The PDK used here is IHP SG13G2 with a modified .lib file: the timing, capacitance and power values were changed, while the .lef, .gds and wire RC files are unchanged. All results below are for the modified .lib, and differ from what the original PDK gives.

**src/rtl/ghash_ctrl.sv**
```systemverilog
// GHASH sequencer: loads H, clears the accumulator, streams AAD and
// ciphertext blocks (zero-padding each segment's partial last block),
// issues the [len(A)||len(C)] block and presents the final tag.
module ghash_ctrl #(
   parameter int WIDTH   = 128,
   parameter int LEN_W   = 32,
   parameter int MUL_LAT = 1
) (
   input  logic             clk,
   input  logic             rst,
   input  logic             start,
   input  logic [WIDTH-1:0] h_key,
   input  logic [LEN_W-1:0] aad_len,
   input  logic [LEN_W-1:0] ct_len,
   input  logic [WIDTH-1:0] blk_data,
   input  logic             blk_valid,
   output logic             blk_ready,
   output logic             busy,
   output logic [WIDTH-1:0] h_reg_data,
   output logic             h_reg_en,
   output logic [WIDTH-1:0] aad_data,
   output logic [WIDTH-1:0] cipher_text,
   output logic [WIDTH-1:0] length_data,
   output logic [1:0]       mux_sel,
   output logic             ac_reg_en,
   output logic             ac_clr,
   output logic             s_reg_en,
   input  logic [WIDTH-1:0] s_reg_out,
   output logic [WIDTH-1:0] tag,
   output logic             tag_valid
);

   localparam int CNT_W = LEN_W - 3;
   localparam int WAIT_W = (MUL_LAT > 1) ? $clog2(MUL_LAT) : 1;
   localparam logic [WAIT_W-1:0] WAIT_LOAD = WAIT_W'(MUL_LAT - 1);
   localparam logic [WAIT_W-1:0] WAIT_ONE = WAIT_W'(1);
   localparam logic [CNT_W-1:0] CNT_ONE = CNT_W'(1);

   typedef enum logic [3:0] {
      S_IDLE, S_LOAD_H, S_CLR, S_AAD, S_AAD_WAIT,
      S_CT, S_CT_WAIT, S_LEN, S_LEN_WAIT, S_DONE
   } state_t;

   state_t state, next_state;

   logic [WIDTH-1:0]  h_q, tag_q;
   logic [LEN_W-1:0]  aad_len_q, ct_len_q;
   logic [CNT_W-1:0]  aad_rem, ct_rem;
   logic [CNT_W-1:0]  aad_blks, ct_blks;
   logic [WAIT_W-1:0] wait_cnt;
   logic              aad_fire, ct_fire, aad_last, ct_last;
   logic [WIDTH-1:0]  aad_mask, ct_mask;
   logic [63:0]       aad_bits, ct_bits;

   // Keeps the first r bytes of a block (byte 0 is the MSB); r = 0 keeps all
   function automatic logic [WIDTH-1:0] tail_mask(input logic [3:0] r);
      logic [WIDTH-1:0] ones;
      ones = '1;
      if (r == 4'd0) return ones;
      return ~(ones >> {r, 3'b000});
   endfunction

   assign aad_blks = CNT_W'(aad_len[LEN_W-1:4]) + CNT_W'(|aad_len[3:0]);
   assign ct_blks  = CNT_W'(ct_len[LEN_W-1:4]) + CNT_W'(|ct_len[3:0]);
   assign aad_fire = (state == S_AAD) && blk_valid;
   assign ct_fire  = (state == S_CT) && blk_valid;
   assign aad_last = (aad_rem == CNT_ONE);
   assign ct_last  = (ct_rem == CNT_ONE);
   assign aad_mask = tail_mask(aad_len_q[3:0]);
   assign ct_mask  = tail_mask(ct_len_q[3:0]);
   assign aad_bits = 64'(aad_len_q) << 3;
   assign ct_bits  = 64'(ct_len_q) << 3;

   // State register
   always_ff @(posedge clk or negedge rst) begin
      if (!rst) state <= S_IDLE;
      else      state <= next_state;
   end

   // Message parameters, remaining block counts, wait timer and held tag
   always_ff @(posedge clk or negedge rst) begin
      if (!rst) begin
         h_q       <= '0;
         tag_q     <= '0;
         aad_len_q <= '0;
         ct_len_q  <= '0;
         aad_rem   <= '0;
         ct_rem    <= '0;
         wait_cnt  <= '0;
      end else begin
         case (state)
            S_IDLE: begin
               if (start) begin
                  h_q       <= h_key;
                  aad_len_q <= aad_len;
                  ct_len_q  <= ct_len;
                  aad_rem   <= aad_blks;
                  ct_rem    <= ct_blks;
               end
            end
            S_AAD: begin
               if (aad_fire) begin
                  aad_rem  <= aad_rem - CNT_ONE;
                  wait_cnt <= WAIT_LOAD;
               end
            end
            S_CT: begin
               if (ct_fire) begin
                  ct_rem   <= ct_rem - CNT_ONE;
                  wait_cnt <= WAIT_LOAD;
               end
            end
            S_LEN:                              wait_cnt <= WAIT_LOAD;
            S_AAD_WAIT, S_CT_WAIT, S_LEN_WAIT:  wait_cnt <= wait_cnt - WAIT_ONE;
            S_DONE:                             tag_q <= s_reg_out;
            default: ;
         endcase
      end
   end

   // Next-state logic; the WAIT states cover the multiplier's extra cycles
   always_comb begin
      next_state = state;
      case (state)
         S_IDLE:   if (start) next_state = S_LOAD_H;
         S_LOAD_H: next_state = S_CLR;
         S_CLR: begin
            if (aad_rem != '0)     next_state = S_AAD;
            else if (ct_rem != '0) next_state = S_CT;
            else                   next_state = S_LEN;
         end
         S_AAD: begin
            if (aad_fire) begin
               if (MUL_LAT > 1)        next_state = S_AAD_WAIT;
               else if (!aad_last)     next_state = S_AAD;
               else if (ct_rem != '0)  next_state = S_CT;
               else                    next_state = S_LEN;
            end
         end
         S_AAD_WAIT: begin
            if (wait_cnt == WAIT_ONE) begin
               if (aad_rem != '0)     next_state = S_AAD;
               else if (ct_rem != '0) next_state = S_CT;
               else                   next_state = S_LEN;
            end
         end
         S_CT: begin
            if (ct_fire) begin
               if (MUL_LAT > 1)    next_state = S_CT_WAIT;
               else if (!ct_last)  next_state = S_CT;
               else                next_state = S_LEN;
            end
         end
         S_CT_WAIT: begin
            if (wait_cnt == WAIT_ONE)
               next_state = (ct_rem != '0) ? S_CT : S_LEN;
         end
         S_LEN:      next_state = (MUL_LAT > 1) ? S_LEN_WAIT : S_DONE;
         S_LEN_WAIT: if (wait_cnt == WAIT_ONE) next_state = S_DONE;
         S_DONE:     next_state = S_IDLE;
         default:    next_state = S_IDLE;
      endcase
   end

   // Datapath controls; tag shows the fresh S value during the strobe cycle
   always_comb begin
      blk_ready   = 1'b0;
      busy        = (state != S_IDLE);
      h_reg_data  = '0;
      h_reg_en    = 1'b0;
      aad_data    = '0;
      cipher_text = '0;
      length_data = '0;
      mux_sel     = 2'b00;
      ac_reg_en   = 1'b0;
      ac_clr      = 1'b0;
      s_reg_en    = 1'b0;
      tag         = tag_q;
      tag_valid   = 1'b0;
      case (state)
         S_LOAD_H: begin
            h_reg_data = h_q;
            h_reg_en   = 1'b1;
         end
         S_CLR: ac_clr = 1'b1;
         S_AAD: begin
            blk_ready = 1'b1;
            if (blk_valid) begin
               aad_data  = aad_last ? (blk_data & aad_mask) : blk_data;
               ac_reg_en = 1'b1;
               s_reg_en  = 1'b1;
            end
         end
         S_CT: begin
            blk_ready = 1'b1;
            mux_sel   = 2'b01;
            if (blk_valid) begin
               cipher_text = ct_last ? (blk_data & ct_mask) : blk_data;
               ac_reg_en   = 1'b1;
               s_reg_en    = 1'b1;
            end
         end
         S_LEN: begin
            mux_sel     = 2'b10;
            length_data = {aad_bits, ct_bits};
            ac_reg_en   = 1'b1;
            s_reg_en    = 1'b1;
         end
         S_DONE: begin
            tag       = s_reg_out;
            tag_valid = 1'b1;
         end
         default: ;
      endcase
   end

endmodule

```
**config.mk**
```make
export PLATFORM = ihp-sg13g2
export DESIGN_NAME = ghash_ctrl
export DESIGN_NICKNAME = d
export VERILOG_FILES = /design/src/rtl/ghash_ctrl.sv
export SDC_FILE = /design/constraint.sdc
export NUM_CORES = 1
export LEC_CHECK = 0
export BUFFER_PORTS_ARGS = -buffer_cell sg13g2_buf_4
export CAP_MARGIN = 40
export CELL_PAD_IN_SITES_DETAIL_PLACEMENT = 1
export CELL_PAD_IN_SITES_GLOBAL_PLACEMENT = 2
export CORE_MARGIN = 17
export CORE_UTILIZATION = 25
export CTS_CLUSTER_SIZE = 6
export DETAILED_ROUTE_END_ITERATION = 7
export GPL_ROUTABILITY_DRIVEN = 0
export LIB_FILES = /design/modified/sg13g2_stdcell_typ_1p20V_25C.lib
export PLACE_DENSITY_LB_ADDON = 0.3
export SYNTH_ARGS = -nofsm -noshare
export SYNTH_HDL_FRONTEND = slang
export SYNTH_SLANG_ARGS = --single-unit
export TNS_END_PERCENT = 20
```
**constraint.sdc**
```tcl
create_clock -name clk -period 1.3 [get_ports clk]
set_input_delay 0.325 -clock clk [delete_from_list [all_inputs] [get_ports clk]]
set_output_delay 0.325 -clock clk [all_outputs]
set_load 0.005 [all_outputs]
```
**ihp-sg13g2_excerpts/config.mk**
```make
# Excerpt of ihp-sg13g2/config.mk
# A value set with ?= is a default, which the design's own settings replace.
export DONT_USE_CELLS += \
sg13g2_lgcp_1 \
sg13g2_sighold \
sg13g2_slgcp_1 \
sg13g2_dfrbp_2
export CORE_MARGIN ?= 17.5
export PLACE_DENSITY ?= 0.65
export MIN_ROUTING_LAYER    ?= Metal2
export MAX_ROUTING_LAYER    ?= Metal5
```
**ihp-sg13g2_excerpts/tech.lef**
```lef
# Excerpt of ihp-sg13g2/lef/sg13g2_tech.lef
LAYER Metal2
  TYPE ROUTING ;
  DIRECTION VERTICAL ;
  PITCH 0.48 ;
  WIDTH 0.20 ;
END Metal2
LAYER Metal3
  TYPE ROUTING ;
  DIRECTION HORIZONTAL ;
  PITCH 0.42 ;
  WIDTH 0.20 ;
END Metal3
LAYER Metal4
  TYPE ROUTING ;
  DIRECTION VERTICAL ;
  PITCH 0.48 ;
  WIDTH 0.20 ;
END Metal4
LAYER Metal5
  TYPE ROUTING ;
  DIRECTION HORIZONTAL ;
  PITCH 0.42 ;
  WIDTH 0.20 ;
END Metal5
# Excerpt of ihp-sg13g2/lef/sg13g2_stdcell.lef
SITE CoreSite
  CLASS CORE ;
  SIZE 0.48 BY 3.78 ;
END CoreSite
```
**ihp-sg13g2_excerpts/setRC.tcl**
```tcl
# Excerpt of ihp-sg13g2/setRC.tcl
# Resistance in kohm and capacitance in pF, per um of wire. Final timing uses extracted values instead.
set_layer_rc -layer Metal2 -resistance 2.53519E-03 -capacitance 1.69121E-04
set_layer_rc -layer Metal3 -resistance 1.54329E-03 -capacitance 1.82832E-04
set_layer_rc -layer Metal4 -resistance 6.31424E-04 -capacitance 1.66454E-04
set_layer_rc -layer Metal5 -resistance 6.84051E-04 -capacitance 8.57431E-05
set_wire_rc -signal -resistance 2.07259E-03 -capacitance 1.73072E-04
set_wire_rc -clock -resistance 2.48603E-03 -capacitance 1.44812E-04
```
**ihp-sg13g2_excerpts/modified/cells.lib**
```liberty
/* Modified .lib (not the original IHP SG13G2 values) */
/* An excerpt, not the whole library; the values are the modified ones that the flow read. It holds,
   for a selection of cell families, the type with the most instances after synthesis (run 1). It
   also covers part of the worst setup path after layout (run 1). Some of that path's arcs have
   their delay table, with only the index points near the path's slews and loads. Further tables are
   examples, with their first few index points only. Other cells, attributes and tables are omitted.
   */
/* /design/modified/sg13g2_stdcell_typ_1p20V_25C.lib (modified) */
library (sg13g2_stdcell_typ_1p20V_25C) {
  delay_model : table_lookup;
  capacitive_load_unit (1,pf);
  leakage_power_unit : "1pW";
  time_unit : "1ns";
  voltage_unit : "1V";
  input_threshold_pct_fall : 50;
  input_threshold_pct_rise : 50;
  nom_voltage : 1.2;
  output_threshold_pct_fall : 50;
  output_threshold_pct_rise : 50;
  slew_lower_threshold_pct_fall : 20;
  slew_lower_threshold_pct_rise : 20;
  slew_upper_threshold_pct_fall : 80;
  slew_upper_threshold_pct_rise : 80;
  power_lut_template (POWER_7x7ds1) {
    variable_1 : input_transition_time;
    variable_2 : total_output_net_capacitance;
  }
  lu_table_template (TIMING_DELAY_7x7ds1) {
    variable_1 : input_net_transition;
    variable_2 : total_output_net_capacitance;
  }
  power_lut_template (passive_POWER_7x1ds1) {
    variable_1 : input_transition_time;
  }
  cell (sg13g2_a21oi_1) {
    area : 9.072;
    cell_leakage_power : 227.809;
    pin (Y) {
      direction : "output";
      function : "!((A1*A2)+B1)";
      timing () {
        related_pin : "A1";
        timing_sense : negative_unate;
        timing_type : combinational;
        cell_fall (TIMING_DELAY_7x7ds1) {
          index_1 ("0.0186, 0.0966, 0.174");
          index_2 ("0.001, 0.0234, 0.039");
          values ( \
            "0.0363282, 0.123535, 0.182439", \
            "0.063142, 0.162184, 0.22162", \
            "0.079917, 0.196177, 0.258919" \
          );
        }
      }
    }
    pin (A1) {
      direction : "input";
      capacitance : 0.00271253;
    }
    pin (A2) {
      direction : "input";
      capacitance : 0.00274454;
    }
    pin (B1) {
      direction : "input";
      capacitance : 0.00259046;
    }
  }
  cell (sg13g2_and2_1) {
    area : 9.072;
    cell_leakage_power : 287.605;
    pin (X) {
      direction : "output";
      function : "(A*B)";
      timing () {
        related_pin : "B";
        timing_sense : positive_unate;
        timing_type : combinational;
        cell_fall (TIMING_DELAY_7x7ds1) {
          index_1 ("0.0186, 0.0966");
          index_2 ("0.001, 0.0234, 0.039");
          values ( \
            "0.0491558, 0.094372, 0.122414", \
            "0.0778927, 0.124014, 0.152171" \
          );
        }
      }
      internal_power () {
        related_pin : "B";
        rise_power (POWER_7x7ds1) {
          index_1 ("0.0186, 0.0966");
          index_2 ("0.001, 0.0234, 0.039");
          values ( \
            "0.0116016, 0.0121991, 0.0122026", \
            "0.0112355, 0.0117704, 0.0119135" \
          );
        }
      }
    }
    pin (A) {
      direction : "input";
      capacitance : 0.00213575;
    }
    pin (B) {
      direction : "input";
      capacitance : 0.00213034;
    }
  }
  cell (sg13g2_buf_1) {
    area : 7.2576;
    cell_leakage_power : 201.88;
    pin (X) {
      direction : "output";
      function : "A";
    }
    pin (A) {
      direction : "input";
      capacitance : 0.00248973;
    }
  }
  cell (sg13g2_buf_8) {
    area : 23.5872;
    pin (X) {
      direction : "output";
      function : "A";
      timing () {
        related_pin : "A";
        timing_sense : positive_unate;
        timing_type : combinational;
        cell_fall (TIMING_DELAY_7x7ds1) {
          index_1 ("0.0186, 0.0966");
          index_2 ("0.001, 0.1872, 0.312");
          values ( \
            "0.0523239, 0.106725, 0.136371", \
            "0.0831643, 0.138569, 0.168265" \
          );
        }
      }
    }
    pin (A) {
      direction : "input";
      capacitance : 0.00942236;
    }
  }
  cell (sg13g2_dfrbpq_1) {
    area : 48.9888;
    cell_leakage_power : 770.879;
    pin (Q) {
      direction : "output";
      function : "IQ";
      timing () {
        related_pin : "CLK";
        timing_sense : non_unate;
        timing_type : rising_edge;
        cell_fall (TIMING_DELAY_7x7ds1) {
          index_1 ("0.0186, 0.0966");
          index_2 ("0.001, 0.0234, 0.039");
          values ( \
            "0.146571, 0.198662, 0.231544", \
            "0.182299, 0.23451, 0.267523" \
          );
        }
      }
    }
    pin (CLK) {
      direction : "input";
      capacitance : 0.00296356;
      internal_power () {
        rise_power (passive_POWER_7x1ds1) {
          index_1 ("0.0186, 0.0966, 0.174");
          values ( \
            "0.0153551, 0.0148181, 0.0148548" \
          );
        }
      }
    }
    pin (D) {
      direction : "input";
      capacitance : 0.00151899;
    }
    pin (RESET_B) {
      direction : "input";
      capacitance : 0.00544273;
    }
    ff (IQ,IQN) {
      clear : "RESET_B'";
      clocked_on : "CLK";
      next_state : "D";
    }
  }
  cell (sg13g2_inv_1) {
    area : 5.4432;
    cell_leakage_power : 158.768;
    pin (Y) {
      direction : "output";
      function : "!(A)";
      timing () {
        related_pin : "A";
        timing_sense : negative_unate;
        timing_type : combinational;
        cell_rise (TIMING_DELAY_7x7ds1) {
          index_1 ("0.0186, 0.0966, 0.174");
          index_2 ("0.001, 0.0234, 0.039");
          values ( \
            "0.0131614, 0.054334, 0.0820077", \
            "0.0254934, 0.0815226, 0.110299", \
            "0.031654, 0.103059, 0.135192" \
          );
        }
      }
    }
    pin (A) {
      direction : "input";
      capacitance : 0.00232263;
    }
  }
  cell (sg13g2_mux2_1) {
    area : 18.144;
    cell_leakage_power : 509.922;
    pin (X) {
      direction : "output";
      function : "(!S*A0)+(S*A1)";
      timing () {
        related_pin : "A0";
        timing_sense : positive_unate;
        timing_type : combinational;
        cell_rise (TIMING_DELAY_7x7ds1) {
          index_1 ("0.0186, 0.0966");
          index_2 ("0.001, 0.0234, 0.039");
          values ( \
            "0.0668757, 0.126655, 0.16423", \
            "0.0969375, 0.156998, 0.194655" \
          );
        }
      }
      internal_power () {
        related_pin : "S";
        rise_power (POWER_7x7ds1) {
          index_1 ("0.0186, 0.0966");
          index_2 ("0.001, 0.0234");
          values ( \
            "0.0117998, 0.0122946", \
            "0.0116811, 0.0121507" \
          );
        }
      }
    }
    pin (A0) {
      direction : "input";
      capacitance : 0.00305861;
    }
    pin (A1) {
      direction : "input";
      capacitance : 0.00317307;
    }
    pin (S) {
      direction : "input";
      capacitance : 0.00555534;
    }
  }
  cell (sg13g2_nand2_1) {
    area : 7.2576;
    cell_leakage_power : 125.118;
    pin (Y) {
      direction : "output";
      function : "!(A*B)";
    }
    pin (A) {
      direction : "input";
      capacitance : 0.00352083;
    }
    pin (B) {
      direction : "input";
      capacitance : 0.00363331;
    }
  }
  cell (sg13g2_nand4_1) {
    area : 10.8864;
    pin (Y) {
      direction : "output";
      function : "!(A*B*C*D)";
      timing () {
        related_pin : "D";
        timing_sense : negative_unate;
        timing_type : combinational;
        cell_fall (TIMING_DELAY_7x7ds1) {
          index_1 ("0.0186, 0.0966");
          index_2 ("0.001, 0.0234, 0.039");
          values ( \
            "0.0622172, 0.195667, 0.287579", \
            "0.0815955, 0.217489, 0.309671" \
          );
        }
      }
    }
    pin (A) {
      direction : "input";
      capacitance : 0.00350266;
    }
    pin (B) {
      direction : "input";
      capacitance : 0.00367261;
    }
    pin (C) {
      direction : "input";
      capacitance : 0.00369547;
    }
    pin (D) {
      direction : "input";
      capacitance : 0.00365919;
    }
  }
  cell (sg13g2_nor2_1) {
    area : 7.2576;
    cell_leakage_power : 159.213;
    pin (Y) {
      direction : "output";
      function : "!(A+B)";
    }
    pin (A) {
      direction : "input";
      capacitance : 0.00349678;
    }
    pin (B) {
      direction : "input";
      capacitance : 0.00335692;
    }
  }
  cell (sg13g2_nor3_2) {
    area : 16.3296;
    pin (Y) {
      direction : "output";
      function : "!(A+B+C)";
      timing () {
        related_pin : "C";
        timing_sense : negative_unate;
        timing_type : combinational;
        cell_rise (TIMING_DELAY_7x7ds1) {
          index_1 ("0.0186, 0.0966");
          index_2 ("0.001, 0.0468, 0.078");
          values ( \
            "0.0273158, 0.14958, 0.230548", \
            "0.0410212, 0.166875, 0.248266" \
          );
        }
      }
    }
    pin (A) {
      direction : "input";
      capacitance : 0.00662364;
    }
    pin (B) {
      direction : "input";
      capacitance : 0.00661457;
    }
    pin (C) {
      direction : "input";
      capacitance : 0.00640763;
    }
  }
  cell (sg13g2_o21ai_1) {
    area : 9.072;
    cell_leakage_power : 173.497;
    pin (Y) {
      direction : "output";
      function : "!((A1+A2)*B1)";
      timing () {
        related_pin : "A1";
        timing_sense : negative_unate;
        timing_type : combinational;
        cell_rise (TIMING_DELAY_7x7ds1) {
          index_1 ("0.0186, 0.0966");
          index_2 ("0.001, 0.0234");
          values ( \
            "0.0461206, 0.154303", \
            "0.0657903, 0.176662" \
          );
        }
      }
    }
    pin (A1) {
      direction : "input";
      capacitance : 0.00320297;
    }
    pin (A2) {
      direction : "input";
      capacitance : 0.00317357;
    }
    pin (B1) {
      direction : "input";
      capacitance : 0.00304915;
    }
  }
  cell (sg13g2_or2_1) {
    area : 9.072;
    cell_leakage_power : 270.003;
    pin (X) {
      direction : "output";
      function : "(A+B)";
    }
    pin (A) {
      direction : "input";
      capacitance : 0.00266625;
    }
    pin (B) {
      direction : "input";
      capacitance : 0.00248089;
    }
  }
  cell (sg13g2_or4_1) {
    area : 14.5152;
    pin (X) {
      direction : "output";
      function : "(A+B+C+D)";
      timing () {
        related_pin : "A";
        timing_sense : positive_unate;
        timing_type : combinational;
        cell_fall (TIMING_DELAY_7x7ds1) {
          index_1 ("0.0186, 0.0966");
          index_2 ("0.001, 0.0234, 0.039");
          values ( \
            "0.158376, 0.232298, 0.267202", \
            "0.180634, 0.254538, 0.290052" \
          );
        }
      }
    }
    pin (A) {
      direction : "input";
      capacitance : 0.00279488;
    }
    pin (B) {
      direction : "input";
      capacitance : 0.00269692;
    }
    pin (C) {
      direction : "input";
      capacitance : 0.00266154;
    }
    pin (D) {
      direction : "input";
      capacitance : 0.00257287;
    }
  }
  cell (sg13g2_tielo) {
    area : 7.2576;
    cell_leakage_power : 107.019;
    pin (L_LO) {
      direction : "output";
      function : "0";
    }
  }
  cell (sg13g2_xnor2_1) {
    area : 14.5152;
    cell_leakage_power : 251.249;
    pin (Y) {
      direction : "output";
      function : "!(A^B)";
      timing () {
        related_pin : "A";
        timing_sense : non_unate;
        timing_type : combinational;
        cell_rise (TIMING_DELAY_7x7ds1) {
          index_1 ("0.0186, 0.0966");
          index_2 ("0.001, 0.0234");
          values ( \
            "0.0543961, 0.186415", \
            "0.0819378, 0.218583" \
          );
        }
      }
    }
    pin (A) {
      direction : "input";
      capacitance : 0.00562179;
    }
    pin (B) {
      direction : "input";
      capacitance : 0.00508831;
    }
  }
}
```
# results with the modified .lib
; After elaboration in Yosys (flattened, before gate mapping)
; Index checks and enable logic that the tools add are counted.
[word_totals]
latchBits = 0
mem_count = 0
elab_cells = 98
in_bits = 452
regBits = 383
output_inout_bits = 649
ramBits = 0
rom_bits = 0
[classes]
eq_ne = 17
n_mul = 0
n_lt_le_gt_ge = 0
n_mux = 42
shifts = 2
addsub = 5
n_bitwise = 4
div_mod_pow = 0
n_reduce_logical = 20
[op_table]
columns = operator, n
row1 = 128-bit 2-to-1 mux, 12
row2 = 128-bit bitwise AND, 2
row3 = 128-bit NOT, 2
row4 = 128-bit by 7-bit >> shifter with 128-bit output (first input constant), 2
row5 = 29-bit 2-to-1 mux, 4
row6 = 29-bit case mux with 2 select lines, 2
row7 = 99-bit 2-to-1 mux, 1
row8 = 28-bit by 1-bit adder with 29-bit output, 2
row9 = 29-bit by 1-bit == test with 1-bit output (second input constant), 2
row10 = 29-bit nonzero test, 2
row11 = 29-bit by 1-bit subtractor with 29-bit output (second input constant), 2
row12 = 4-bit case mux with 9 select lines, 1
row13 = 4-bit 2-to-1 mux, 7
row14 = 4-bit by 3-bit == test with 1-bit output (second input constant), 4
row15 = 4-bit logical NOT, 3
row16 = 2-bit != test (second input constant), 6
row17 = 1-bit 2-to-1 mux, 9
row18 = 3-bit AND reduction, 3
row19 = 4-bit by 2-bit == test with 1-bit output (second input constant), 2
row20 = 4-bit == test (second input constant), 2
row21 = 4-bit nonzero test, 2
row22 = 4-bit OR reduction, 2
row23 = 6-bit AND reduction, 1
row24 = 4-bit by 1-bit == test with 1-bit output (second input constant), 1
row25 = 11 further kinds, 14

; Depth between registers and ports, before layout
; Gate-level depths: netlist (run 1).
[depth]
depth_word = 7
depth_mapped = 11

; Worst setup path before layout (run 1)
; Ideal clock, no wire load.
[synth_path]
path_kind = register -> output
start = register aad_rem[16]
end = output aad_data[100]
stages_incl_launch_ff = 11
required_ps = 975
arrival_ps = 1073
path_slack_ps = -98
cell_sequence = dfrbpq_1 > buf_16 > nor4_2 > nand4_1 > or4_1 > buf_4 > a21oi_2 > buf_8 > a21oi_2 > buf_8 > and2_1
[synth_via]
elab_chain_cells = 4
[synth_rtl]
columns = element, line_no
row1 = "start, declared", 48  ; logic [CNT_W-1:0] aad_rem, ct_rem;
row2 = "start signal, assigned", 97  ; aad_rem <= aad_blks;
row3 = "start signal, assigned", 103  ; aad_rem <= aad_rem - CNT_ONE;
row4 = 29-bit by 1-bit == test with 1-bit output, 67  ; assign aad_last = (aad_rem == CNT_ONE);
row5 = 128-bit 2-to-1 mux, 189  ; aad_data = aad_last ? (blk_data & aad_mask) : blk_data;
row6 = 128-bit 2-to-1 mux, 188  ; if (blk_valid) begin
row7 = 128-bit 2-to-1 mux, 180  ; case (state)
row8 = "end, declared", 21  ; output logic [WIDTH-1:0] aad_data,
; Every way passes these cells.

; Final worst setup path (run 1)
[layout_path]
start = register ct_rem[10]
end = output cipher_text[109]
[layout_via]
elab_chain_cells = 4
[layout_rtl]
columns = element, line_no
row1 = "start, declared", 48
row2 = "start signal, assigned", 98  ; ct_rem <= ct_blks;
row3 = "start signal, assigned", 109  ; ct_rem <= ct_rem - CNT_ONE;
row4 = 29-bit by 1-bit == test with 1-bit output, 68  ; assign ct_last = (ct_rem == CNT_ONE);
row5 = 128-bit 2-to-1 mux, 198  ; cipher_text = ct_last ? (blk_data & ct_mask) : blk_data;
row6 = 128-bit 2-to-1 mux, 197  ; if (blk_valid) begin
row7 = 128-bit 2-to-1 mux, 180
row8 = "end, declared", 22  ; output logic [WIDTH-1:0] cipher_text,
; Every way passes these cells.

; Cells and area after synthesis (run 1), for the excerpt's cell types
[synth_cell_usage]
columns = cell, n, area_um2
row1 = and2_1, 465, 4218.5
row2 = dfrbpq_1, 383, 18762.7
row3 = mux2_1, 307, 5570.2
row4 = buf_1, 161, 1168.5
row5 = o21ai_1, 101, 916.3
row6 = a21oi_1, 72, 653.2
row7 = nor2_1, 68, 493.5
row8 = nand2_1, 60, 435.5
row9 = xnor2_1, 36, 522.5
row10 = inv_1, 32, 174.2
row11 = nand4_1, 19, 206.8
row12 = or2_1, 13, 117.9
row13 = or4_1, 8, 116.1
row14 = buf_8, 5, 117.9
row15 = nor3_2, 5, 81.6
row16 = tielo, 1, 7.3
row17 = types not in the excerpt (19), 337, 3722.3
row18 = all cells, 2073, 37285.1

; Worst setup path after layout (run 1), arc by arc
; Loads are pin plus wire capacitance. Wire resistance can move a delay away from a plain table lookup.
[layout_launch]
path_kind = register -> output
launch_clock_arrival_ns = 0.2728
[layout_arcs]
columns = cell, arc, edges, input_wire_delay_ns, input_slew_ns, fanout, load_pF, arc_delay_ns
row1 = dfrbpq_1, CLK -> Q, rise -> fall, 0.0000, 0.0179, 2, 0.0091, 0.1651
row2 = or4_1, A -> X, fall -> fall, 0.0001, 0.0349, 2, 0.0155, 0.2108
row3 = nor4_2, C -> Y, fall -> rise, 0.0002, 0.0704, 2, 0.0094, 0.0932
row4 = nand4_1, D -> Y, rise -> fall, 0.0001, 0.0826, 1, 0.0294, 0.2485
row5 = buf_4, A -> X, fall -> fall, 0.0013, 0.2586, 3, 0.0284, 0.1363
row6 = buf_8, A -> X, fall -> fall, 0.0003, 0.0366, 1, 0.0074, 0.0613
row7 = nor3_2, C -> Y, fall -> rise, 0.0000, 0.0158, 3, 0.0189, 0.0744
row8 = a21oi_1, A1 -> Y, rise -> fall, 0.0002, 0.0916, 1, 0.0047, 0.0777
row9 = buf_4, A -> X, fall -> fall, 0.0000, 0.0535, 8, 0.0359, 0.0857
row10 = and2_1, B -> X, fall -> fall, 0.0005, 0.0345, 1, 0.0075, 0.0681
row11 = buf_4, A -> X, fall -> fall, 0.0001, 0.0267, 1, 0.0372, 0.0752
[layout_capture]
arrival_ns = 1.5736
required_ns = 0.9750
path_slack_ns = -0.5986

# results with the modified .lib
==> results.md, run 1 <==
- Clock latency reported for the late side of the worst-skew pair: 0.30 ns
- Ratio of cells with drive above 1 in the final layout: 39.6%
- ANT cells: 0
- Pwr Total: 82.0 mW
- Global-route wire length before repair: 212000 µm
- Nature of the critical path endpoint: output pin
- Residual DRC: 0
- Post-Route Setup TNS: -142.03 ns
- Proportion of netlist area held by the largest area contributor: 50.3%
- Setup slack on the worst flop-to-flop path: 0.02 ns
- Total routing usage reported by global routing: 11.0%
- Worst Path Arrival: 1.57 ns
- Top-count cell post-synth: sg13g2_and2_1
- Number of sinks on the clock net: 383
- Routed vias/inst: 5.74
- Remaining number of nets flagged by the antenna check after routing: 0
- Yosys warnings: 1
- Num tapcells: 0
- Total grt overflow: 0
- Post-synthesis cell count: 2073
- CTS Buffer Depth: 3
- CP required: 0.98 ns
- Routed Wire Length: 156000 µm
- Fmax achieved: 0.527 GHz
- Via count of the first global-routing pass: 22430
- Most common flop cell mapped by yosys: sg13g2_dfrbpq_1
- Full die area: 0.177 mm²
- Post-route minimum period: 1.90 ns
- Worst hold slack after final layout: 0.202 ns
- Vias: 20348
- Final worst-path setup slack: -0.599 ns
- Critical-path maximum fanout: 8
- Routed wire per std cell: 44.1 µm
- Portion of the post-synthesis area used by sequential elements: 50.3%
- WS Path Type: flop to output pin
- Area Growth Syn to Fin: 63.7%
- Max-fanout violation count: 1
- Count of final max-slew check failures: 0
- Layout Skew: 0.0491 ns
- Core area: 0.147 mm²
- Final Hold Vio Count: 0
- Post-synth cell types: 35
- Initial cell density of the core: 25.3%
- HPWL reported at the end of detailed placement: 135000 µm
- Avg Inst Size Synth: 18.0 µm²
- Iteration-0 DRC count of the detailed router: 968
- Drt pass-1 iters: 4
- Final non-filler cell total: 3544
- Clock tree from TritonCTS: built
- Clock Tree Root: sg13g2_buf_16
- Max-capacitance violation count: 0
- Post-Synthesis Cell Area: 0.0373 mm²
- Count of input and output buffers: 1036
- Peak VDD IR: 34.6 mV
- Cell type with the largest total area after synthesis: sg13g2_dfrbpq_1
- Number of buffers added by the clock tree synthesis step: 81
- CTS clock-pin slew for the worst setup and hold paths: 0.02 ns
- Most used standard cells in the synthesized netlist: sg13g2_and2_1, sg13g2_dfrbpq_1, sg13g2_mux2_1, sg13g2_buf_1, sg13g2_o21ai_1
- Number of cells after detailed placement: 3382
- # rows: 101
- Actual transition at the worst max-transition pin: 0.274 ns
- Cells taking the most area after synthesis: sg13g2_dfrbpq_1, sg13g2_mux2_1, sg13g2_and2_1
- Final worst path period share: 146%
- Class of the tightest hold or removal check: primary input to flop
- Result of the run: finished, violations left
- Die Wd: 420 µm
- Startpoint type of the worst setup path: flop
- Power Density: 1340 mW/mm²
- I/O pins: 1101
- Largest net degree at the start of global routing: 17
- Pre-CTS WS: -0.397 ns
- Final-layout fill cell count: 9859
- Yosys reg bits: 383
- Height of the chip: 420 µm
- Number of endpoints failing setup at the final stage: 567
- NumNets Final: 3994
- Initial antenna violation count: 1
- Setup repair after global routing missed its margin: yes
- Violations in the final reports: fanout limit, setup timing
- Number of levels in the clock H-tree: 4
- Leakage power: 10500 nW
- Slew headroom: 89.1%
-- layer usage --
layer / vias to the layer above / wire, µm / track usage (%)
Metal1: 10091 / - / -
Metal2: 9989 / 78700 / 24.9
Metal3: 257 / 75200 / 19.4
Metal4: 11 / 2020 / 0.0941
Metal5: - / 289 / 0.0421
-- cell type report --
class                   instances  area (µm²)  area share [%]
multi-input cells            1384       16200            26.5
inverters                      32         174           0.285
clock inverters                 3        16.3          0.0268
flip-flops and latches        383       18800            30.8
clock buffers                  82        3680            6.04
tie cells                      64         464           0.761
repair buffers               1596       21700            35.6
-- registers in the layout (all words and copies together), names as in the netlist --
signal / flops
h_q: 128
tag_q: 128
aad_len_q: 32
ct_len_q: 32
aad_rem: 29
ct_rem: 29
state: 4
wait_cnt: 1
-- power breakdown --
group	internal [mW]	total (mW)	switching, mW
logic	18.5	28.1	9.57
registers	33.2	35.0	1.81
clock network	14.4	18.9	4.48
-- critical path: stages, from the launching register on --
cell	delay (ns)
sg13g2_dfrbpq_1	0.17
sg13g2_or4_1	0.21
sg13g2_nor4_2	0.09
sg13g2_nand4_1	0.25
sg13g2_buf_4	0.14
sg13g2_buf_8	0.06
sg13g2_nor3_2	0.07
sg13g2_a21oi_1	0.08
sg13g2_buf_4	0.09
sg13g2_and2_1	0.07
sg13g2_buf_4	0.08
-- path summary, 6_finish.rpt --
check	startpoint	to	cells past startpoint
setup / recovery	ct_rem[10]	cipher_text[109]	10
hold / removal	h_key[101]	h_q[101]	2
setup reg to reg	ct_rem[0]	state[1]	8
hold reg to reg	ct_len_q[21]	ct_len_q[21]	2
max in group asynchronous	rst	h_q[3]	4
min in group asynchronous	rst	h_q[93]	2
-- kinds of logic (layout without fill, tap and decap cells) --
family	count (synthesis)	count (layout)	share of synthesized area, %
muxes	307	307	14.9
DFF	383	383	50.3
xor gates and xnor gates	55	55	2.14
and+or+nand+nor	793	793	19.6
AOI/OAI and AO/OA	229	229	6.11
other	1	64	0.0195
buffers and inverters	305	1713	6.85
-- stage by stage --
stage	area (µm²)	utilization (%)
detailed placement	55100	37.4
global route	61000	41.5
finish	61000	41.5
global placement	55100	37.4
CTS	59400	40.4
floorplan	37800	-
-- layout by cell type, fill, tap and decap left out, types with 36 or more instances in the layout --
cell type                n
sg13g2_buf_4          1041
sg13g2_and2_1          436
sg13g2_dfrbpq_1        376
sg13g2_mux2_1          306
sg13g2_buf_1           301
sg13g2_buf_8           107
sg13g2_o21ai_1         101
sg13g2_buf_16           84
sg13g2_buf_2            80
sg13g2_dlygate4sd3_1    65
sg13g2_tielo            64
sg13g2_nor2_1           61
sg13g2_nand2_1          59
sg13g2_a21oi_1          57
sg13g2_nor3_1           36
sg13g2_xnor2_1          36
-- what timing repair did --
action                                  4_1_cts  5_1_grt
pin swaps                                   130       82
cloned                                        0        0
endpoints found under the setup margin      653      628
setup buffers                                 8        8
endpoints found under the hold margin         0       65
resized for setup                           104       91
hold buffers                                  0       65
Note: power is estimated with default switching activity, not from simulation.
==> run 2: changes to the inputs <==
==> constraint.sdc (replaced) <==
create_clock -name clk -period 1.3 [get_ports clk]
set_input_delay 0.26 -clock clk [delete_from_list [all_inputs] [get_ports clk]]
set_output_delay 0.26 -clock clk [all_outputs]
set_load 0.005 [all_outputs]
# results with the modified .lib
==> run 2 against run 1 <==
  * The run still ends with fanout limit, setup timing unresolved
  * Global-route usage hardly changed
  * Clock skew is 0.0094 ns lower
  * Count of clock-buffer cells in the layout stayed put
  * Cell count is 0.42% lower
  * Non-clock buffer count is 13 lower
  * Hold slack worse by 0.054 ns
  * Maximum frequency is 13% higher
  * First-iteration DRC count is 3.8% higher
  * Sequential share of layout area is 0.072 points lower
  * Critical endpoint is now aad_data[9]
  * Largest cell class unchanged
==> results.md, run 2 (synthesis results as in run 1) <==
- Result of the run: finished, violations left
- Violations in the final reports: fanout limit, setup timing
- Peak VDD IR: 29.6 mV
- Max-capacitance violation count: 0
- Clock latency reported for the late side of the worst-skew pair: 0.30 ns
- WS Path Type: flop to output pin
- Power Density: 1330 mW/mm²
- Total grt overflow: 0
- Count of final max-slew check failures: 0
- Largest net degree at the start of global routing: 17
- Startpoint type of the worst setup path: flop
- Initial cell density of the core: 25.3%
- Actual transition at the worst max-transition pin: 0.241 ns
- Vias: 20560
- Worst hold slack after final layout: 0.148 ns
- HPWL reported at the end of detailed placement: 135000 µm
- Proportion of power drawn by combinational gates: 33.8%
- Remaining number of nets flagged by the antenna check after routing: 0
- # rows: 101
- Clock tree from TritonCTS: built
- Setup repair after global routing missed its margin: yes
- Final non-filler cell total: 3529
- Height of the chip: 420 µm
- Hold worst-path end: h_q[119]
- Routed Metal4 length: 2410 µm
- Global-route wire length before repair: 210000 µm
- Fmax achieved: 0.593 GHz
- Num tapcells: 0
- CTS Buffer Depth: 3
- Routed wire per std cell: 44.7 µm
- Ratio of cells with drive above 1 in the final layout: 38.5%
- Total routing usage reported by global routing: 10.9%
- NumNets Final: 3981
- Post-route minimum period: 1.69 ns
- Commonest non-fill, non-tap cell in the layout: sg13g2_buf_4
- Full die area: 0.177 mm²
- Sequential share of power: 43.1%
- Highest-count cells in the layout ignoring fill and taps: sg13g2_buf_4, sg13g2_and2_1, sg13g2_dfrbpq_1
- Worst-case reg-to-reg path depth: 8
- Routed Wire Length: 158000 µm
- Max-fanout violation count: 1
- Setup slack on the worst flop-to-flop path: 0 ns
- I/O pins: 1101
- Kind of cell adding the most delay to the critical path: simple AND/OR/NAND/NOR gates
- Final Hold Vio Count: 0
- Power share of the clock group: 23.2%
- Count of input and output buffers: 1036
- Buf+Inv Stages, Crit Path: 4
- Critical path's slowest cell: sg13g2_or4_1
- Post-Route Setup TNS: -91.74 ns
- Hold Path Origin: h_key[119]
- Switching power: 15.7 mW
- Clock Tree Root: sg13g2_buf_16
- Critical path's largest stage delay: 0.23 ns
- CP required: 1.04 ns
- Layout Skew: 0.0397 ns
- Core area: 0.147 mm²
- Area Growth Syn to Fin: 64.1%
- Number of buffers added by the clock tree synthesis step: 81
- Nature of the critical path endpoint: output pin
- CTS clock-pin slew for the worst setup and hold paths: 0.02 ns
- Critical-path maximum fanout: 8
- Drt pass-1 iters: 5
- Routed vias/inst: 5.83
- Registers with the most flip-flops: h_q x128, tag_q x128
- Number of levels in the clock H-tree: 4
- Hold Crit Depth: 2
- Class of the tightest hold or removal check: primary input to flop
- Capture point of the worst reg-to-reg path: ct_rem[18]
- Initial antenna violation count: 1
- Switching portion of total power: 19.3%
- Final worst path period share: 130%
- Cell chain of the critical path: nor4_2 > nand4_1 > or4_1 > buf_2 > a21oi_2 > buf_8 > a21oi_2 > buf_4 > and2_1 > buf_4
- Residual DRC: 0
- Worst R2R Start: ct_rem[11]
- Via count of the first global-routing pass: 22102
- Die Wd: 420 µm
- Final standard cell utilization of the core: 41.6%
- Worst Path Arrival: 1.43 ns
- Metal2 WL: 78600 µm
- Iteration-0 DRC count of the detailed router: 1005
- Final worst-path setup slack: -0.386 ns
- Number of cells after detailed placement: 3314
- Routed wl Metal3: 76600 µm
- Leakage power: 10500 nW
- Slew headroom: 90.4%
- Number of endpoints failing setup at the final stage: 526
- Number of sinks on the clock net: 383
- Internal Pwr Total: 65.6 mW
run 2: cell types whose count changed in the layout (fill, tap and decap cells not counted), sizes merged:
cell / previous run / this run
antennanp: 0 / 1
buf: 1613 / 1549
dlygate4sd3: 65 / 116
inv: 35 / 32
run 2: worst max-delay path by stage:
stage,slack (ns),startpoint,end,cells after the start
6_report,-0.39,aad_rem[15],aad_data[9],10
3_3_place_gp,-0.32,blk_valid,aad_data[119],9
4_1_cts,-0.48,ct_rem[12],cipher_text[19],10
5_1_grt,-0.54,ct_rem[15],cipher_text[111],10
2_1_floorplan,0.002,aad_rem[16],aad_data[100],10
3_5_place_dp,-0.32,blk_valid,aad_data[115],9
run 2: per-stage QoR:
step           total power [mW]  worst slack, ns  area, µm²
5_1_grt                    83.9           -0.537      61200
2_1_floorplan              45.3          0.00227      37800
3_5_place_dp               60.7           -0.318      54500
4_1_cts                    80.9           -0.476      59000
3_3_place_gp               60.3           -0.319      54500
6_report                   81.3           -0.386      61200
run 2: timing repair:
action	4_1_cts	5_1_grt
hold buffers	0	116
setup endpoints to repair	604	606
setup buffers	6	11
cloned	0	0
resized for setup	144	28
pin swaps	143	52
hold endpoints to repair	0	116
run 2: final cells by class:
cell class | count | area [µm²]
Fill cell | 9799 | 86000
Timing Repair Buffer | 1583 | 21900
Sequential cell | 383 | 18800
Multi-Input combinational cell | 1384 | 16200
Clock buffer | 82 | 3680
Tie cell | 64 | 464
Inverter | 32 | 174
Antenna cell | 1 | 5.44
run 2: power by group through the flow:
| stage | registers [mW] | clock network, mW | logic, mW |
|---|---|---|---|
| 6_report | 35.0 | 18.8 | 27.5 |
| 5_1_grt | 35.4 | 19.5 | 29.1 |
| 4_1_cts | 35.0 | 18.9 | 27.0 |
| 3_5_place_dp | 35.1 | 0 | 25.6 |
| 3_3_place_gp | 34.9 | 0 | 25.3 |
| 2_1_floorplan | 34.3 | 0 | 11.0 |
run 2: metal layers:
metal | vias to the layer above | GRT usage (%) | part of all wire, %
Metal5 | - | 0.0421 | 0.16
Metal4 | 23 | 0.226 | 1.5
Metal3 | 332 | 19.4 | 49
Metal1 | 10063 | - | -
Metal2 | 10142 | 24.5 | 50
==> run 3: changes to the inputs <==
Clock period 1.3 ns to 1.96 ns, I/O delays scaled along.
# results with the modified .lib
==> run 3 against run 2 <==
  * Setup slack gained 0.46 ns
  * The flow finishes with violations (fanout limit)
  * Largest cell class is now registers
  * Clock skew shrank 0.016 ns
  * Via count shrank 5.5%
  * Critical endpoint is now aad_data[32]
  * Routed wire length shrank 4.5%
  * Critical path type unchanged
==> results.md, run 3 (synthesis results as in run 1) <==
- Slew headroom: 87.4%
- Setup repair after global routing missed its margin: yes
- Max-fanout violation count: 1
- Proportion of power drawn by combinational gates: 30.5%
- HPWL reported at the end of detailed placement: 131000 µm
- CP required: 1.57 ns
- Actual transition at the worst max-transition pin: 0.316 ns
- Setup slack on the worst flop-to-flop path: 0.38 ns
- Remaining number of nets flagged by the antenna check after routing: 0
- Core area: 0.147 mm²
- Clock latency reported for the late side of the worst-skew pair: 0.28 ns
- Result of the run: finished, violations left
- Final non-filler cell total: 3248
- Critical-path maximum fanout: 8
- Routed wire per std cell: 46.4 µm
- Internal Pwr Total: 41.7 mW
- Switching portion of total power: 19.3%
- Final worst path period share: 96.3%
- Via count of the first global-routing pass: 21280
- Commonest non-fill, non-tap cell in the layout: sg13g2_buf_4
- # rows: 101
- Count of final max-slew check failures: 0
- Class of the tightest hold or removal check: flop to flop
- Largest net degree at the start of global routing: 17
- Most Frequent Cell on Critical Path: sg13g2_a21oi_2
- Power share of the clock group: 24.2%
- Violations in the final reports: fanout limit
- Area of all placed cells without fillers: 0.0566 mm²
- CTS clock-pin slew for the worst setup and hold paths: 0.02 ns
- Full die area: 0.177 mm²
- Fmax achieved: 0.530 GHz
- Residual DRC: 0
- Number of buffers added by the clock tree synthesis step: 81
- Number of cells after detailed placement: 3140
- NumNets Final: 3701
- Layout Skew: 0.0233 ns
- Clock tree from TritonCTS: built
- Routed Wire Length: 151000 µm
- Nature of the critical path endpoint: output pin
- Initial cell density of the core: 25.3%
- Switching power: 9.96 mW
- WS Path Type: flop to output pin
- Total routing usage reported by global routing: 10.6%
- Buf+Inv Stages, Crit Path: 2
- Iteration-0 DRC count of the detailed router: 1006
- Startpoint type of the worst setup path: flop
- Num tapcells: 0
- Total grt overflow: 0
- Area Growth Syn to Fin: 51.8%
- Number of levels in the clock H-tree: 4
- Die Wd: 420 µm
- Global-route wire length before repair: 204000 µm
- Worst Path Arrival: 1.49 ns
- Routed vias/inst: 5.98
- Placed instance area: 0.0524 mm²
- CTS Buffer Depth: 3
- Number of hold-repair buffers added at the cts stage: 0
- Count of input and output buffers: 1036
- ANT cells: 0
- Registers with the most flip-flops: h_q x128, tag_q x128
- Vias: 19421
- I/O pins: 1101
- Clock Tree Root: sg13g2_buf_16
- Initial antenna violation count: 0
- Final-layout fill cell count: 9923
- Number of endpoints failing setup at the final stage: 0
- Post-route minimum period: 1.89 ns
- Cell chain of the critical path: nor4_1 > nand4_1 > or4_2 > a21oi_2 > buf_8 > a21oi_2 > and2_1 > buf_4
- Ratio of cells with drive above 1 in the final layout: 38.4%
- Highest-count cells in the layout ignoring fill and taps: sg13g2_buf_4, sg13g2_and2_1, sg13g2_dfrbpq_1
- Power Density: 912 mW/mm²
- Peak VDD IR: 9.31 mV
- Number of sinks on the clock net: 383
- Critical path's slowest cell: sg13g2_or4_2
- Max-capacitance violation count: 0
- Kind of cell adding the most delay to the critical path: simple AND/OR/NAND/NOR gates
- Final Hold Vio Count: 0
- Critical path's largest stage delay: 0.28 ns
- Sequential share of power: 45.2%
- Height of the chip: 420 µm
- Pre-CTS WS: 0.0752 ns
- Drt pass-1 iters: 5
- Final worst-path setup slack: 0.0732 ns
- Leakage power: 11000 nW
run 3: metrics by stage:
step                      power (mW)  hold WS [ns]  setup TNS [ns]  utilization [%]
after floorplan                 30.0         0.230               0                -
after global placement          38.8         0.241               0             35.6
after detailed placement        39.0         0.242               0             35.6
after CTS                       51.7         0.174          -0.128             38.3
after global routing            53.3         0.173          -12.54             38.5
final                           51.6         0.244               0             38.5
run 3: cell type report:
class	count	area (µm²)	area share (%)
Clock buffer	82	3680	6.51
Timing Repair Buffer	1303	17400	30.8
Sequential cell	383	18800	33.2
Tie cell	64	464	0.821
Inverter	32	174	0.308
Multi-Input combinational cell	1384	16100	28.4
run 3: repair_timing:
action	4_1_cts	5_1_grt
setup buffers	9	17
resized for setup	24	34
gates cloned	0	0
pin swaps	14	78
setup endpoints to repair	376	321
run 3: power by group through the flow:
stage | Clock, mW | Combinational, mW | Sequential (mW)
final | 12.5 | 15.8 | 23.4
after global routing | 12.9 | 16.7 | 23.6
after global placement | 0 | 15.4 | 23.3
after detailed placement | 0 | 15.6 | 23.4
after CTS | 12.6 | 15.7 | 23.4
after floorplan | 0 | 7.27 | 22.8
run 3: layer usage:
| metal | track usage (%) | up-vias | wire, µm |
|---|---|---|---|
| Metal1 | - | 9472 | - |
| Metal2 | 24.3 | 9715 | 75900 |
| Metal3 | 18.7 | 232 | 73400 |
| Metal4 | 0.00706 | 2 | 1490 |
| Metal5 | 0 | - | 5 |
run 3: final timing paths:
kind,start,endpoint,cells past startpoint
min in group asynchronous,rst,h_q[93],2
min reg2reg,ct_len_q[21],ct_len_q[21],2
max,aad_rem[8],aad_data[32],8
min,ct_len_q[21],ct_len_q[21],2
max reg2reg,state[0],h_q[1],7
max in group asynchronous,rst,ct_len_q[13],4
run 3: worst register-to-register path, stage delays in order, from the launching register on:
cell and delay [ns]:
sg13g2_dfrbpq_1 0.23, sg13g2_buf_1 0.15, sg13g2_nor2_1 0.17, sg13g2_nand3_1 0.26, sg13g2_buf_4 0.14, sg13g2_buf_1 0.17, sg13g2_buf_1 0.20, sg13g2_mux2_1 0.16
